===== src/rtl/fetch_unit.sv =====
// Instruction-fetch stage: owns the PC, handshakes with the instruction cache,
// buffers one word across downstream stalls and applies downstream redirects.
//
// state   | meaning
// FETCH   | requesting imemaddr from the cache, forwarding hits to IF/ID
// HOLD    | hit captured while IF/ID stalled; waiting to release it
// HALTED  | halt word delivered; idle until redirect or reset
module fetch_unit #(
    parameter logic [31:0] PC_INIT   = 32'h0000_0000,
    parameter logic [31:0] HALT_WORD = 32'hFFFF_FFFF
) (
    input  logic        CLK,
    input  logic        RST,
    input  logic        ihit,
    input  logic [31:0] iload,
    output logic        imemREN,
    output logic [31:0] imemaddr,
    input  logic        stall,
    input  logic        redirect,
    input  logic [31:0] redirect_pc,
    output logic [31:0] imemload_in,
    output logic [31:0] pcp4_in,
    output logic        if_id_wen,
    output logic        flush
);

    typedef enum logic [1:0] {
        FETCH  = 2'd0,
        HOLD   = 2'd1,
        HALTED = 2'd2
    } state_t;

    state_t      state, state_nxt;
    logic [31:0] pc, pc_nxt;
    logic [31:0] hold_instr, hold_instr_nxt;
    logic [31:0] hold_pcp4, hold_pcp4_nxt;
    logic [31:0] pc_p4;

    assign pc_p4    = pc + 32'd4;
    assign imemaddr = pc;

    always_ff @(posedge CLK or posedge RST) begin
        if (RST) begin
            state      <= FETCH;
            pc         <= PC_INIT;
            hold_instr <= '0;
            hold_pcp4  <= '0;
        end else begin
            state      <= state_nxt;
            pc         <= pc_nxt;
            hold_instr <= hold_instr_nxt;
            hold_pcp4  <= hold_pcp4_nxt;
        end
    end

    always_comb begin
        state_nxt      = state;
        pc_nxt         = pc;
        hold_instr_nxt = hold_instr;
        hold_pcp4_nxt  = hold_pcp4;
        imemREN        = 1'b0;
        imemload_in    = '0;
        pcp4_in        = '0;
        if_id_wen      = 1'b0;
        flush          = 1'b0;

        // Reset forces quiet outputs even before the asynchronous clear settles.
        if (!RST) begin
            imemREN = (state == FETCH);
            if (redirect) begin
                flush          = 1'b1;
                pc_nxt         = {redirect_pc[31:2], 2'b00};
                hold_instr_nxt = '0;
                hold_pcp4_nxt  = '0;
                state_nxt      = FETCH;
            end else begin
                unique case (state)
                    FETCH: begin
                        if (ihit) begin
                            pc_nxt = pc_p4;
                            if (stall) begin
                                hold_instr_nxt = iload;
                                hold_pcp4_nxt  = pc_p4;
                                state_nxt      = HOLD;
                            end else begin
                                imemload_in = iload;
                                pcp4_in     = pc_p4;
                                if_id_wen   = 1'b1;
                                if (iload == HALT_WORD)
                                    state_nxt = HALTED;
                            end
                        end
                    end
                    HOLD: begin
                        if (!stall) begin
                            imemload_in = hold_instr;
                            pcp4_in     = hold_pcp4;
                            if_id_wen   = 1'b1;
                            state_nxt   = (hold_instr == HALT_WORD) ? HALTED : FETCH;
                        end
                    end
                    HALTED: begin
                    end
                    default: state_nxt = FETCH;
                endcase
            end
        end
    end

endmodule

===== config.mk =====
export PLATFORM = asap7
export DESIGN_NAME = fetch_unit
export DESIGN_NICKNAME = d
export VERILOG_FILES = /design/src/rtl/fetch_unit.sv
export SDC_FILE = /design/constraint.sdc
export NUM_CORES = 1
export LEC_CHECK = 0
export ABC_AREA = 1
export BUFFER_PORTS_ARGS = -buffer_cell BUFx2_ASAP7_75t_R
export CORE_MARGIN = 1
export CORE_UTILIZATION = 60
export CORNER = BC
export DETAILED_ROUTE_END_ITERATION = 10
export PLACE_DENSITY = 0.88
export SETUP_SLACK_MARGIN = 15.0
export SYNTH_ARGS = -nofsm -noshare
export SYNTH_HDL_FRONTEND = slang
export SYNTH_SLANG_ARGS = --single-unit

===== constraint.sdc =====
# times in ps, capacitances in fF
create_clock -name CLK -period 475 [get_ports CLK]
set_clock_uncertainty 15 [all_clocks]
set_input_delay 47.5 -clock CLK [delete_from_list [all_inputs] [get_ports CLK]]
set_output_delay 47.5 -clock CLK [all_outputs]
set_load 10 [all_outputs]

==> impl_metrics.ini, run 1 <==
[status]
status = complete, no violations

[global_routing]
track_usage_pct = 13.1
grt_max_degree = 96
grt_pass1_vias = 7469
grt-ovfl-total = 0
grt_pass1_wl_mm = 3.63

[worst_setup_path]
worstSetupPathType = reg -> out
crit_path_end = pcp4_in[13]
cp-startpoint = state[0]
critPathLaunchType = flop
ff2ff_setup_slack_ps = 141
critPathMaxFanout = 44
r2r.worst_path.cells = 7
worst_setup_path_end_kind = output pin
critPathArrivalTime_ps = 376
crit_required_ps = 413
r2r-end = hold_pcp4[25]
rr_startpoint = state[0]

[logic_synthesis]
ys_warn_count = 1
syn_area_per_cell_um2 = 0.133
ys.flop_type = DFFASRHQNx1
synthArstFlopShare_pct = 100
synth_top_cells_by_area = DFFASRHQNx1, AO32x1, AOI21x1, NAND2x1, NOR2x1
syn_area_um2 = 95.4
synth_top_area_share_pct = 37.8
ys_seq_area_share_pct = 37.8
synth_cells = 718
yosysTopAreaCell = DFFASRHQNx1
ys_ff_latch = 95
ys_types = 29

[final_layout]
fin_nets = 1068
final_cells = 1096
diodes = 0
layout.cells.most_common_list = BUFx2, INVx1, DFFASRHQNx1, TIEHIx1, AO32x1
area_delta_synth_final_pct = 22.2
layout-drive-gt1-share_pct = 32.4
layout_commonest_cell = BUFx2

[placement]
post-place-ws_ps = 74.3
placed_cells = 1026
numPortBuffers = 163
dp_hpwl_mm = 1.63
globalplace.congestion = 0.600

[power_and_ir_drop]
fin_total_pwr_w = 0.00124
total_leakage_power_nw = 57.0
peakVddDrop_mv = 3.33
p_per_area_nw_per_um2 = 10600

[sta]
worstMarginPinSlew_ps = 199
max_slew_margin_pct = 37.8
worst_hold_slack_ps = 8.01
drv_slew = 0
fmax_ghz = 2.28
fin_crit_ps = 438
period_share_pct = 92.3
setup-tns-final_ps = 0
layout_setup_ws_ps = 36.7
setup_viol = 0
hold_viol = 0
rsz0062_at_grt = false

[clock_network]
ctsRootBufferMaster = BUFx4
cts_tree = built
cts_buffers = 9
clock_latency_ps = 49
clk_path_buf_depth = 2
cts.clk_slew.worst_paths_ps = 20
h-tree-depth = 3
clock-sinks = 95
cts_setup_buffers = 0

[detailed_routing]
drt-total-wl_mm = 2.29
via_per_inst = 7.42
first_iter_violations = 187
wl_per_cell_um = 2.08
drt_first_pass_iters = 4
ant_nets = 0
drc = 0
vias = 8127

[floorplan]
dieArea_um2 = 213
io-pin-count = 168
fp.dieH_um = 14.6
initial_core_util_pct = 61.0
std_cell_rows = 46
coreArea_um2 = 156
die_w_um = 14.6

[flow_run]
drv_cap = 0

[hold_path]
holdCritPathClass = in -> reg
stage by stage:
step | utilization (%) | cell area, um^2
floorplan | - | 99.5
CTS | 74.6 | 117
detailed placement | 71.1 | 111
finish | 74.6 | 117
global placement | 71.1 | 111
global route | 74.6 | 117
registers in the layout, indices dropped and copies added, names as in the netlist:
name and cells:
hold_pcp4 31, imemaddr 30, hold_instr 32, state 2
power breakdown:
part | total [W] | leakage [nW] | switching [W] | internal, W
registers | 0.000442 | 10.8 | 0.0000843 | 0.000357
clock network | 0.000168 | 1.11 | 0.000102 | 0.0000662
logic | 0.000628 | 45.1 | 0.000411 | 0.000217
total | 0.00124 | 57.0 | 0.000597 | 0.000640
layout make-up:
class                      instances  area, um^2
multi-input combinational        469        51.0
fill                             808        39.7
sequential                        95        36.0
timing repair buffer             224        16.5
inverter                         103        4.59
tie                               97        4.24
tap                               92        2.68
clock buffer                      13        1.31
clock inverter                     3       0.219
how the worst min path moves through the flow:
| stage | start | end | cells past startpoint |
|---|---|---|---|
| 2_1_floorplan | hold_pcp4[31] | hold_pcp4[31] | 1 |
| 3_3_place_gp | hold_pcp4[31] | hold_pcp4[31] | 1 |
| 3_5_place_dp | hold_pcp4[1] | hold_pcp4[1] | 1 |
| 4_1_cts | redirect_pc[18] | imemaddr[18] | 4 |
| 5_1_grt | redirect_pc[18] | imemaddr[18] | 4 |
| 6_report | redirect_pc[18] | imemaddr[18] | 4 |
metal layers:
layer | global-route usage [%] | vias up | routed length, um | share of wire [%]
M4 | 3.93 | 142 | 365 | 16
M5 | 4.66 | 2 | 123 | 5.4
M7 | 0 | - | 0 | 0
M1 | - | 2939 | - | -
M2 | 30.0 | 4215 | 701 | 31
M6 | 0 | 0 | 0 | 0
M3 | 25.6 | 829 | 1100 | 48
critical path, cell delays in order, from the launching register on:
cell         delay, ps
DFFASRHQNx1         60
INVx1               22
AND3x1              21
AND2x2              48
INVx1               99
OAI22x1             34
BUFx2               33
cells in the mapped netlist (all sizes together), types with 12 or more instances:
| cell type | number |
|---|---|
| DFFASRHQN | 95 |
| OAI22 | 20 |
| NAND3 | 24 |
| AOI21 | 58 |
| NAND2 | 77 |
| OAI21 | 19 |
| NOR2 | 63 |
| AO32 | 80 |
| XOR2 | 12 |
| AND2 | 50 |
| INV | 103 |
| AO21 | 17 |
| BUF | 49 |
repair_timing:
item                                   in CTS  in global routing
gates resized for setup                     0                  0
endpoints found under the hold margin      54                  0
hold buffers                               54                  0
logic make-up (layout without fill, tap and decap cells):
kind of cell,after synthesis,after routing,share of synthesized area (%)
other cells,2,97,0.0917
compound gates,214,214,26.8
simple gates,243,243,24.7
buf+inv,152,343,8.65
xor+xnor,12,12,2.02
flops,95,95,37.8
Note: power is estimated with default switching activity, not from simulation.
==> inputs of run 2 (changes only) <==
CORE_UTILIZATION = 40   (was 60)
PLACE_DENSITY = unset   (was 0.88)
==> run 2 against run 1 <==
Compared with the run above: non-clock buffer count up 1; hold slack worse by 3.1 ps; power up 1.7%; cell count up 1.9%; sequential power about the same; register-to-register slack worse by 4 ps; critical endpoint is now pcp4_in[11].
==> impl_metrics.ini, run 2 (synthesized netlist as in run 1, its figures left out) <==
[clock_network]
clock_latency_ps = 52
cts_tree = built
h-tree-depth = 3
cts_buffers = 9
cts.clk_slew.worst_paths_ps = 27
clk_path_buf_depth = 2
ctsRootBufferMaster = BUFx4
cts_setup_buffers = 0
clock-sinks = 95

[final_layout]
regMostFlops = hold_instr
layout_commonest_cell = BUFx2
diodes = 0
largest_reg_flops = 32
nFillCells = 1309
layout.cells.most_common_list = BUFx2, INVx1, DFFASRHQNx1, TIEHIx1, AO32x1
layout-drive-gt1-share_pct = 32.4
final_cells = 1117
multi_input_area_um2 = 51.0
final_cell_area_um2 = 118
seqCellArea_um2 = 36.0
area_delta_synth_final_pct = 23.7
fin_nets = 1069

[power_and_ir_drop]
swShare_pct = 49.5
seq_power_share_pct = 35.0
cellInternalPower_w = 0.000635
peakVddDrop_mv = 3.00
total_leakage_power_nw = 57.4
p_per_area_nw_per_um2 = 10700
p_comb_share_pct = 50.0
switchingPower_w = 0.000623
clkPwrFrac_pct = 15.0

[worst_setup_path]
cp_slowest_stage_delay_ps = 60
crit_required_ps = 413
path_cells = NAND2x2, NOR2x1, AND2x2, INVx1, BUFx3, OAI22x1, BUFx2
critPathArrivalTime_ps = 340
cp_top_family = simple AND/OR/NAND/NOR gates
critPathLaunchType = flop
crit_cells = 7
r2r.worst_path.cells = 6
worstSetupPathType = reg -> out
slowest_stage = DFFASRHQNx1
critPathMaxFanout = 44
critPathBufInv = 3
worst_setup_path_end_kind = output pin

[floorplan]
fp.dieH_um = 17.4
initial_core_util_pct = 41.0
coreArea_um2 = 233
io-pin-count = 168
die_w_um = 17.4
std_cell_rows = 56
dieArea_um2 = 304

[detailed_routing]
wl_per_cell_um = 2.23
vias = 7931
drt-total-wl_mm = 2.49
ant_nets = 0
via_per_inst = 7.10
drt_first_pass_iters = 4
first_iter_violations = 274
drc = 0

[placement]
globalplace.congestion = 0.557
numPortBuffers = 163
placed_cells = 1047
dp_hpwl_mm = 1.76
placed_area_um2 = 112

[global_routing]
grt_max_degree = 96
track_usage_pct = 9.88
grt_pass1_vias = 7390
grt-ovfl-total = 0
grt_pass1_wl_mm = 3.83

[sta]
max_slew_margin_pct = 32.8
worst_hold_slack_ps = 4.89
rsz0062_at_grt = false
hold_viol = 0
setup-tns-final_ps = 0
drv_slew = 0
fmax_ghz = 2.49
setup_viol = 0
period_share_pct = 84.7
fin_crit_ps = 402
worstMarginPinSlew_ps = 215

[status]
status = complete, no violations

[hold_path]
whs_path_depth = 3
holdCritPathClass = in -> reg

[flow_run]
drv_cap = 0
## run 2: per-stage QoR
stage | power (W) | setup WS [ps] | util (%)
2_1_floorplan | 0.000959 | 61.4 | -
3_3_place_gp | 0.00106 | 87.0 | 48.0
3_5_place_dp | 0.00107 | 87.5 | 48.0
4_1_cts | 0.00126 | 74.0 | 50.7
5_1_grt | 0.00130 | 59.4 | 50.7
6_report | 0.00126 | 72.8 | 50.7
## run 2: area by class of cell
| class | instances | area share [%] |
|---|---|---|
| Multi-Input combinational cell | 469 | 43.2 |
| Sequential cell | 95 | 30.5 |
| Timing Repair Buffer | 225 | 14.0 |
| Inverter | 103 | 3.89 |
| Tie cell | 97 | 3.59 |
| Tap cell | 112 | 2.77 |
| Clock inverter | 7 | 1.17 |
| Clock buffer | 9 | 0.778 |
## run 2: tightest hold or removal path, stage by stage
cell and delay, ps:
BUFx2 10, BUFx2 14, AO32x1 16
## run 2: what timing repair did
item                                    CTS  global route
hold endpoints to repair                 54             0
endpoints found under the setup margin    0             0
resized for setup                         0             0
hold buffers                             54             0
## run 2: path summary, 6_finish.rpt
path	from	end	slack, ps
worst max-delay path	state[1]	pcp4_in[11]	73
worst min-delay path	iload[5]	hold_instr[5]	5
worst max register to register	state[1]	hold_instr[28]	137
worst min register to register	hold_pcp4[1]	hold_pcp4[1]	27
max in group asynchronous	RST	hold_pcp4[20]	361
min in group asynchronous	RST	hold_pcp4[15]	8
## run 2: metal layers
metal	global-route usage, %	vias to the layer above	wire length (um)
M7	0	-	0
M6	0	0	0
M5	3.02	0	111
M4	2.40	119	255
M3	18.6	558	1150
M2	24.5	4313	979
M1	-	2941	-
## run 2: power groups by stage
stage               combinational (W)  clock [W]  sequential [W]
finish                       0.000629   0.000189        0.000441
global route                 0.000654   0.000200        0.000447
CTS                          0.000629   0.000190        0.000441
detailed placement           0.000619          0        0.000449
global placement             0.000616          0        0.000448
floorplan                    0.000524          0        0.000436
